## src/rtl/fht_bank_loader.sv

```systemverilog
// Streams one frame of samples into the banked FHT working RAM, row-major across banks,
// with optional bit-reversed row addressing and ADC-to-fixed-point conversion.
`timescale 1ns/1ps

module fht_bank_loader #(
  parameter int ADC_WIDTH = 16,
  parameter int D_BIT     = 22,
  parameter int A_BIT     = 8,
  parameter int NUM_BANK  = 4
) (
  input  logic                iCLK,
  input  logic                iRESET,
  input  logic                iSTART,
  input  logic [1:0]          iMODE,
  input  logic                iABORT,
  input  logic                iVALID,
  input  logic [D_BIT-1:0]    iDATA,
  output logic                oREADY,
  output logic [NUM_BANK-1:0] oWE,
  output logic [A_BIT-1:0]    oADDR_WR,
  output logic [D_BIT-1:0]    oDATA,
  output logic                oBUSY,
  output logic                oDONE,
  output logic                oDROP
);

  // A single-bank build keeps a 1-bit bank counter that is held at zero.
  localparam int BANK_BIT = (NUM_BANK > 1) ? $clog2(NUM_BANK) : 1;
  localparam int FRAC_BIT = D_BIT - ADC_WIDTH;
  localparam logic [BANK_BIT-1:0] BANK_LAST = BANK_BIT'(NUM_BANK - 1);

  typedef enum logic [1:0] {
    IDLE = 2'd0,
    LOAD = 2'd1,
    DONE = 2'd2
  } state_t;

  state_t              state;
  logic [1:0]          mode;
  logic [BANK_BIT-1:0] bank_cnt;
  logic [A_BIT-1:0]    row_cnt;

  logic                accept;
  logic                last_sample;
  logic [BANK_BIT-1:0] bank_next;
  logic [A_BIT-1:0]    row_next;
  logic [NUM_BANK-1:0] we_onehot;
  logic [A_BIT-1:0]    wr_addr;
  logic [D_BIT-1:0]    wr_data;

  function automatic logic [A_BIT-1:0] bit_reverse(input logic [A_BIT-1:0] a);
    logic [A_BIT-1:0] r;
    r = '0;
    for (int i = 0; i < A_BIT; i++) begin
      r[i] = a[A_BIT-1-i];
    end
    return r;
  endfunction

  assign oREADY      = (state == LOAD) & ~iABORT;
  assign oBUSY       = (state == LOAD) | (state == DONE);
  assign accept      = iVALID & oREADY;
  assign last_sample = (row_cnt == {A_BIT{1'b1}}) && (bank_cnt == BANK_LAST);

  always_comb begin
    bank_next = '0;
    row_next  = row_cnt;
    if (NUM_BANK > 1) begin
      bank_next = bank_cnt + 1'b1;
    end
    if (bank_cnt == BANK_LAST) begin
      row_next = row_cnt + 1'b1;
    end
    we_onehot = NUM_BANK'(1) << bank_cnt;
    wr_addr   = mode[1] ? bit_reverse(row_cnt) : row_cnt;
    // ADC words become the integer part; the fraction is zero-filled, sign kept in the MSB.
    wr_data   = mode[0] ? iDATA : {iDATA[ADC_WIDTH-1:0], {FRAC_BIT{1'b0}}};
  end

  always_ff @(posedge iCLK) begin
    if (iRESET) begin
      state    <= IDLE;
      mode     <= '0;
      bank_cnt <= '0;
      row_cnt  <= '0;
      oWE      <= '0;
      oADDR_WR <= '0;
      oDATA    <= '0;
      oDONE    <= 1'b0;
      oDROP    <= 1'b0;
    end else begin
      oWE   <= '0;
      oDONE <= 1'b0;
      oDROP <= iVALID & ~oREADY & (state != LOAD);
      unique case (state)
        IDLE: begin
          if (iSTART && !iABORT) begin
            state    <= LOAD;
            mode     <= iMODE;
            bank_cnt <= '0;
            row_cnt  <= '0;
          end
        end
        LOAD: begin
          // Abort beats a same-cycle accept, including the final one.
          if (iABORT) begin
            state    <= IDLE;
            bank_cnt <= '0;
            row_cnt  <= '0;
          end else if (accept) begin
            oWE      <= we_onehot;
            oADDR_WR <= wr_addr;
            oDATA    <= wr_data;
            bank_cnt <= bank_next;
            row_cnt  <= row_next;
            if (last_sample) begin
              state <= DONE;
            end
          end
        end
        DONE: begin
          state <= IDLE;
          oDONE <= 1'b1;
        end
        default: state <= IDLE;
      endcase
    end
  end

endmodule

```

## config.mk

```make
export PLATFORM = asap7
export DESIGN_NAME = fht_bank_loader
export DESIGN_NICKNAME = d
export VERILOG_FILES = /design/src/rtl/fht_bank_loader.sv
export SDC_FILE = /design/constraint.sdc
export NUM_CORES = 1
export LEC_CHECK = 0
export ABC_AREA = 0
export BUFFER_PORTS_ARGS = -buffer_cell BUFx4_ASAP7_75t_R
export CAP_MARGIN = 25
export CORE_ASPECT_RATIO = 0.7
export CORE_MARGIN = 3
export CORE_UTILIZATION = 40
export CORNER = BC
export CTS_BUF_LIST = BUFx16f_ASAP7_75t_R
export CTS_CLUSTER_DIAMETER = 8
export DETAILED_ROUTE_END_ITERATION = 10
export GPL_ROUTABILITY_DRIVEN = 0
export MAX_ROUTING_LAYER = M5
export SKIP_LAST_GASP = 1
export SLEW_MARGIN = 20
export SYNTH_ARGS = -nofsm -noshare
export SYNTH_HDL_FRONTEND = slang
export SYNTH_SLANG_ARGS = --single-unit
```

## constraint.sdc

```tcl
# times in ps, capacitances in fF
create_clock -name iCLK -period 540 [get_ports iCLK]
set_input_delay 54 -clock iCLK [delete_from_list [all_inputs] [get_ports iCLK]]
set_output_delay 54 -clock iCLK [all_outputs]
set_load 2 [all_outputs]
```

# ---- Yosys cells after proc, flatten, opt, wreduce, memory -nomap -nowiden
# Cells that the tools add are included.
dict set report word_totals {
  ff_bits 50
  input_bits 29
  out_inout_bits 38
  wordCells 58
}
dict set report classes {
  addsub 2
  n_eq_ne 9
  shifts 1
  mux 17
  n_bitwise 9
  n_reduce_logical 11
}
# op count
set op_table {}
lappend op_table {{8-bit 2-to-1 mux} 5}
lappend op_table {{22-bit 2-to-1 mux} 1}
lappend op_table {{8-bit case mux with 2 select lines} 1}
lappend op_table {{2-bit 2-to-1 mux} 7}
lappend op_table {{3-bit AND reduction} 3}
lappend op_table {{8-bit by 1-bit adder with 8-bit output, second input constant} 1}
lappend op_table {{8-bit equality test, second input constant} 1}
lappend op_table {{2-bit case mux with 2 select lines} 2}
lappend op_table {{3-bit inequality test, second input constant} 2}
lappend op_table {{1-bit AND} 4}
lappend op_table {{2-bit equality test, second input constant} 2}
lappend op_table {{1-bit inverter} 4}
lappend op_table {{4-bit AND reduction} 1}
lappend op_table {{4-bit OR reduction} 1}
lappend op_table {{1-bit by 2-bit << shifter with 4-bit output, first input constant} 1}
lappend op_table {{3-bit by 2-bit inequality test with 1-bit output, second input constant} 1}
lappend op_table {{2-bit by 1-bit adder with 2-bit output, second input constant} 1}
lappend op_table {{2-bit by 1-bit equality test with 1-bit output, second input constant} 1}
lappend op_table {{1-bit logical AND} 2}
lappend op_table {{2-bit zero test} 1}
lappend op_table {{2-bit by 1-bit inequality test with 1-bit output, second input constant} 1}
lappend op_table {{2-bit inequality test, second input constant} 1}
lappend op_table {{2-bit AND reduction} 1}
lappend op_table {{2-bit nonzero test} 1}
lappend op_table {{other kinds (3)} 3}

# ---- Depth between registers and ports, before layout
# Gate-level depths: netlist of the first run.
dict set report depth {
  ltp_word 6
  depth_mapped 6
  depth_no_buf 5
}

# ---- Least setup slack after synthesis of the first run
# No wires, ideal clock.
dict set report synth_path {
  kind {register to register}
  startpoint {register row_cnt[3]}
  endpoint {register state[1]}
  setup_time_ps 15.4
  arrival_ps 179.5
  required_time_ps 524.6
  path_slack_ps 345.1
  path_stages_with_launch 6
  n_path_buf 0
  period_less_slack_ps 194.9
  path_cell_list {DFFHQNx1 OR5x1 OR3x2 OR3x1 NOR2x1 AND4x2}
}
dict set report synth_via {
  elab_chain_len 4
}
# element line_no
set synth_rtl {}
lappend synth_rtl {{start: declaration} 41} ;# logic [A_BIT-1:0] row_cnt;
lappend synth_rtl {{start signal: assignment} 115} ;# row_cnt <= row_next;
lappend synth_rtl {{8-bit equality test} 63} ;# assign last_sample = (row_cnt == {A_BIT{1'b1}}) && (bank_cnt == BANK_LAST);
lappend synth_rtl {{1-bit logical AND} 63}
lappend synth_rtl {{3-bit inequality test (no source line)} --}
lappend synth_rtl {{3-bit AND reduction (no source line)} --}
lappend synth_rtl {{end signal: assignment} 82} ;# state <= IDLE;
lappend synth_rtl {{end signal: assignment} 98} ;# state <= LOAD;
lappend synth_rtl {{end signal: assignment} 107} ;# state <= IDLE;
lappend synth_rtl {{end: declaration} 38} ;# state_t state;
# Every way passes these cells.
# A chain may end at the register's enable or synchronous reset.

# ---- Worst setup path after layout of the first run
dict set report layout_path {
  startpoint {register state[1]}
  endpoint {register oDATA[14]}
}
dict set report layout_via {
  elab_chain_len 4
}
# element line_no
set layout_rtl {}
lappend layout_rtl {{2-bit by 1-bit equality test with 1-bit output *} {60, 95}}
lappend layout_rtl {{1-bit AND} 60} ;# assign oREADY = (state == LOAD) & ~iABORT;
lappend layout_rtl {{1-bit AND} 62} ;# assign accept = iVALID & oREADY;
lappend layout_rtl {{3-bit AND reduction (no source line) *} --}
lappend layout_rtl {{end signal: assignment} 113} ;# oDATA <= wr_data;
lappend layout_rtl {{end: declaration} 21} ;# output logic [D_BIT-1:0] oDATA,
# Every way passes the cells marked *; elsewhere a longest branch is shown, timed or not.

==> results.yml, run 1 <==
status:
  status: "finished clean"
finish:
  nNetsFinal: 368
  layout_common_cells: "66 x BUFx4, 53 x INVx1, 50 x DFFHQNx1"
  area.sequential_um2: 14.6
  area_growth_pct: 25.9
  layout_commonest_cell: "BUFx4"
  n_fill_cell: 443
  antenna_cells: 0
  multi_input_area_um2: 17.0
  drive_above_1_share: 0.412
synth:
  async_flop_share: 0
  synth_area_leader_cell: "DFFHQNx1"
  synth_comb_area_leader: "compound AO/OA/AOI/OAI gates"
  synth-simple-area-share: 0.206
  netlist_top_cells_area: "DFFHQNx1 42%, OA211x2 9.3%, INVx1 6.5%"
  synth_flop_cell: "DFFHQNx1"
  synth_compound_area_frac: 0.274
  synth-adder-area-share: 0
  avgSynthCellArea_um2: 0.125
  ys_warn_count: 1
  synth_top_area_frac: 0.416
  ys_ff_latch: 50
  yosysUniqueCellTypes: 27
  synth_nets: 310
  synth_xor_xnor_area_share: 0.00458
  yosysSeqAreaShare: 0.416
  netlist_area_um2: 35.0
  postSynthCellCount: 281
power_and_ir_drop:
  switchingPower_mw: 0.0761
  p_seq_frac: 0.448
  power.share.clock: 0.434
  p_comb_frac: 0.118
  ir_drop_v: 0.00392
  p_int_mw: 0.254
  p_leak_nw: 29.2
  switching_share: 0.231
  power.density_mw_per_mm2: 7480
setup_path:
  worstPathRequired_ps: 563
  r2r_end: "oDATA[14]$_SDFFE_PP0P_"
  cp-end-kind: "register"
  critPathLaunchType: "register"
  reg2reg_setup_slack_ps: 291
  r2r_start: "state[1]$_SDFFE_PP0P_"
  crit_path_max_fanout: 38
  worst-setup-path-type: "reg -> reg"
  r2r_cells: 5
  cp_data_arrival_time_ps: 272
sta:
  tightest_slew_ps: 135
  finClkSkew_ps: 2.10
  slew_viol_final: 0
  rsz0062_at_grt: "no"
  fin_setup_tns_ps: 0
  max_freq_mhz: 4020
  min_period_ps: 249
  fin_hold_ws_ps: 40.0
  hold_violations: 0
  max-slew-margin-rel: 0.578
  min_period_over_period: 0.461
  setup_viol: 0
clocking:
  cts_made_buffers: 5
  htreeDepth: 2
  cts_setup_buffers: 0
  clk_pin_slew_ps: 11
  insertion_delay_ps: 32
  cts_tree: "done"
  clock-root-buffer: "BUFx16f"
  hold_buffers: 0
  clock_sinks: 50
  cts_buffer_depth: 2
  ctsResizeCount: 0
grt:
  grt_pass1_vias: 2319
  track_usage: 0.0554
  grt_first_pass_wirelength_um: 1310
  grt_max_degree: 39
  grt-ovfl-total: 0
die:
  core_area_um2: 84.1
  rows: 28
  die_h_um: 13.8
  ios: 67
  fp.dieArea_um2: 238
  start_util: 0.416
  die_x_um: 17.2
min_path:
  hold_path_end: "oDATA[2]$_SDFFE_PP0P_"
  hold_depth: 2
  hold_path.class: "in -> reg"
  hold_start: "iDATA[2]"
detailed_routing:
  drtAntennaViolNets: 0
  wl_um: 848
  drtIter0Drc: 87
  drc: 0
  drt-vias-per-instance: 6.42
  num_vias: 2541
  wire_per_inst_um: 2.14
  firstDrtPassIters: 5
run:
  drv_cap: 0
placement:
  io_buffer_count: 66
  place.detailed.hpwl_um: 663
## flip-flops by register name, indices dropped and copies added, names as in the netlist
| name | flops |
|---|---|
| oADDR_WR | 8 |
| oDROP | 1 |
| oWE | 4 |
| bank_cnt | 2 |
| state | 2 |
| row_cnt | 8 |
| oDONE | 1 |
| oDATA | 22 |
| mode | 2 |
## how the worst max path moves through the flow
stage | startpoint | to | cells past startpoint
after floorplan | row_cnt[3]$_SDFFE_PP0P_ | state[1]$_SDFFE_PP0P_ | 5
after global placement | iRESET | oDATA[0]$_SDFFE_PP0P_ | 5
after detailed placement | iRESET | oDATA[0]$_SDFFE_PP0P_ | 5
after CTS | state[1]$_SDFFE_PP0P_ | oDATA[13]$_SDFFE_PP0P_ | 5
after global routing | state[1]$_SDFFE_PP0P_ | oDATA[16]$_SDFFE_PP0P_ | 5
final | state[1]$_SDFFE_PP0P_ | oDATA[14]$_SDFFE_PP0P_ | 5
## Yosys cell counts (2+ instances only)
cell type	instances
OAI21x1	4
BUFx3	2
AO32x1	8
OA211x2	28
INVx1	52
OR3x1	6
AOI21x1	7
OR2x2	10
OR4x2	2
AOI211x1	10
BUFx2	14
DFFHQNx1	50
AND2x2	21
NAND2x1	24
AO21x1	22
NOR2x1	2
AND3x1	9
## kinds of logic after synthesis
group,after synthesis
AO/OA/AOI/OAI,82
XOR/XNOR,1
buffers and inverters,68
flip-flops,50
AND/OR/NAND/NOR,80
## per-layer routing
metal | vias to the layer above | routed length, um | global-route usage | share of wire
M7 | - | 0 | - | 0
M1 | 1060 | - | - | -
M5 | 0 | 45 | 0.0156 | 0.053
M2 | 1314 | 379 | 0.104 | 0.45
M6 | 0 | 0 | - | 0
M3 | 130 | 313 | 0.0633 | 0.37
M4 | 37 | 108 | 0.0278 | 0.13
## worst max-delay path: stages, from the launching register on
cell and delay (ps):
DFFHQNx1 49, INVx1 27, OR4x1 59, BUFx3 44
NAND2x1 18, OA211x2 22
## final cells by class
cell class,count,area share
multi-input combinational,163,0.385
inverter,52,0.0516
tap,56,0.0370
clock inverter,3,0.00496
sequential,50,0.331
timing repair buffer,67,0.155
clock buffer,5,0.0364
## per-stage QoR
| stage | instances | utilization | worst slack [ps] | power (mW) | area, um^2 |
|---|---|---|---|---|---|
| 6_report | 396 | 0.524 | 291 | 0.330 | 44.1 |
| 2_1_floorplan | 281 | - | 345 | 0.177 | 35.0 |
| 4_1_cts | 396 | 0.524 | 299 | 0.333 | 44.1 |
| 3_3_place_gp | 388 | 0.503 | 287 | 0.191 | 42.3 |
| 5_1_grt | 396 | 0.524 | 280 | 0.338 | 44.1 |
| 3_5_place_dp | 388 | 0.503 | 285 | 0.191 | 42.3 |
## power groups by stage
stage / combinational, mW / sequential [mW] / clock [mW]
after floorplan: 0.0277 / 0.150 / 0
after global placement: 0.0393 / 0.152 / 0
after detailed placement: 0.0394 / 0.152 / 0
after CTS: 0.0395 / 0.148 / 0.145
after global routing: 0.0412 / 0.148 / 0.149
final: 0.0391 / 0.148 / 0.143
Note: power is estimated with default switching activity, not from simulation.
==> run 2, diff against run 1 <==
==> constraint.sdc (replaced) <==
# times in ps, capacitances in fF
create_clock -name iCLK -period 230 [get_ports iCLK]
set_input_delay 23 -clock iCLK [delete_from_list [all_inputs] [get_ports iCLK]]
set_output_delay 23 -clock iCLK [all_outputs]
set_load 2 [all_outputs]
==> run 2 against run 1 <==
Effect of this change: non-clock buffer count up 5; final cell count up 0.76%; die area unchanged; global-route usage up 0.18 points; fmax up 26%; clock skew down 0.15 ps; critical path type unchanged; largest power group unchanged; largest cell class unchanged; count of clock-buffer cells in the layout unchanged.
==> results.yml, run 2 (synthesis gave the netlist of run 1 again) <==
finish:
  antenna_cells: 0
  layout_commonest_cell: "BUFx4"
  design_area_um2: 44.4
  area_growth_pct: 26.7
  layout_common_cells: "66 x BUFx4, 52 x INVx1, 50 x DFFHQNx1"
  top_register: "oDATA"
  multi_input_area_um2: 17.0
  finish.utilization: 0.528
  top_regs: "oDATA (22), oADDR_WR (8), row_cnt (8)"
  drive_above_1_share: 0.420
  nNetsFinal: 373
  n_fill_cell: 467
  area.sequential_um2: 14.6
  largest_register_ffs: 22
sta:
  fin_setup_tns_ps: 0
  tightest_slew_ps: 82.8
  setup_viol: 0
  worst_slack_ps: 32.8
  hold_violations: 0
  rsz0062_at_grt: "no"
  finClkSkew_ps: 1.95
  min_period_ps: 197
  min_period_over_period: 0.857
  slew_viol_final: 0
  max_freq_mhz: 5070
  max-slew-margin-rel: 0.741
detailed_routing:
  drtAntennaViolNets: 0
  drc: 0
  num_vias: 2599
  wl_um: 885
  wire_per_inst_um: 2.22
  drtIter0Drc: 42
  firstDrtPassIters: 2
  drt-vias-per-instance: 6.51
grt:
  track_usage: 0.0573
  grt-ovfl-total: 0
  grt_max_degree: 32
  grt_first_pass_wirelength_um: 1320
  grt_pass1_vias: 2412
placement:
  place_area_um2: 42.7
  io_buffer_count: 66
  dp_slack_ps: 32.4
  place.detailed.hpwl_um: 688
die:
  die_x_um: 17.2
  die_h_um: 13.8
  start_util: 0.416
  rows: 28
  fp.dieArea_um2: 238
  core_area_um2: 84.1
  ios: 67
clocking:
  clk_pin_slew_ps: 9
  hold_buffers: 0
  cts_setup_buffers: 0
  insertion_delay_ps: 32
  cts_tree: "done"
  ctsResizeCount: 0
  cts_buffer_depth: 2
  htreeDepth: 2
  clock_sinks: 50
  cts_made_buffers: 5
  clock-root-buffer: "BUFx16f"
run:
  drv_cap: 0
power_and_ir_drop:
  ir_drop_v: 0.00911
  p_leak_nw: 29.7
  p_total_mw: 0.763
  power.density_mw_per_mm2: 17200
setup_path:
  worstPathRequired_ps: 253
  cp-end-kind: "register"
  cp_data_arrival_time_ps: 220
  critPathLaunchType: "register"
  worst-setup-path-type: "reg -> reg"
  crit_path_max_fanout: 5
min_path:
  hold_path.class: "in -> reg"
status:
  status: "finished clean"
## run 2: cell types whose count changed in the layout (fill, tap and decap cells not counted)
cell and delta:
INVx6 -1, BUFx3 +5, INVx1 -1
## run 2: path summary, 6_finish.rpt
path,start,endpoint,cells past startpoint,slack (ps)
worst min register to register,oADDR_WR[1]$_SDFFE_PP0P_,oADDR_WR[1]$_SDFFE_PP0P_,1,40
worst max register to register,row_cnt[2]$_SDFFE_PP0P_,state[1]$_SDFFE_PP0P_,5,33
worst min-delay path,iDATA[4],oDATA[4]$_SDFFE_PP0P_,2,10
worst max-delay path,row_cnt[2]$_SDFFE_PP0P_,state[1]$_SDFFE_PP0P_,5,33
## run 2: per-layer routing
metal | global-route usage | vias up | routed length [um]
M7 | - | - | 0
M3 | 0.0635 | 126 | 315
M2 | 0.106 | 1359 | 411
M5 | 0.0218 | 0 | 62
M6 | - | 0 | 0
M4 | 0.0280 | 46 | 95
M1 | - | 1068 | -
## run 2: stage by stage
step / hold slack (ps) / cells
global route: 8.16 / 399
floorplan: 25.6 / 281
CTS: 7.96 / 399
detailed placement: 40.3 / 393
global placement: 40.3 / 393
finish: 9.74 / 399
## run 2: area by class of cell
class | instances | area share
Tap cell | 56 | 0.0368
Inverter | 52 | 0.0512
Timing Repair Buffer | 72 | 0.164
Clock buffer | 5 | 0.0361
Sequential cell | 50 | 0.329
Multi-Input combinational cell | 163 | 0.382
Clock inverter | 1 | 0.00131
## run 2: power breakdown
group	leakage [nW]	internal (mW)	total (mW)	switching, mW
sequential	8.23	0.340	0.345	0.00535
combinational	19.8	0.0533	0.0964	0.0431
clock	1.66	0.199	0.322	0.123
total	29.7	0.592	0.763	0.171
## run 2: worst max-delay path, stage by stage, from the launching register on
cell	delay, ps
DFFHQNx1	45
OR5x1	49
OR3x2	32
OR3x1	26
NOR2x1	9
AND4x2	25
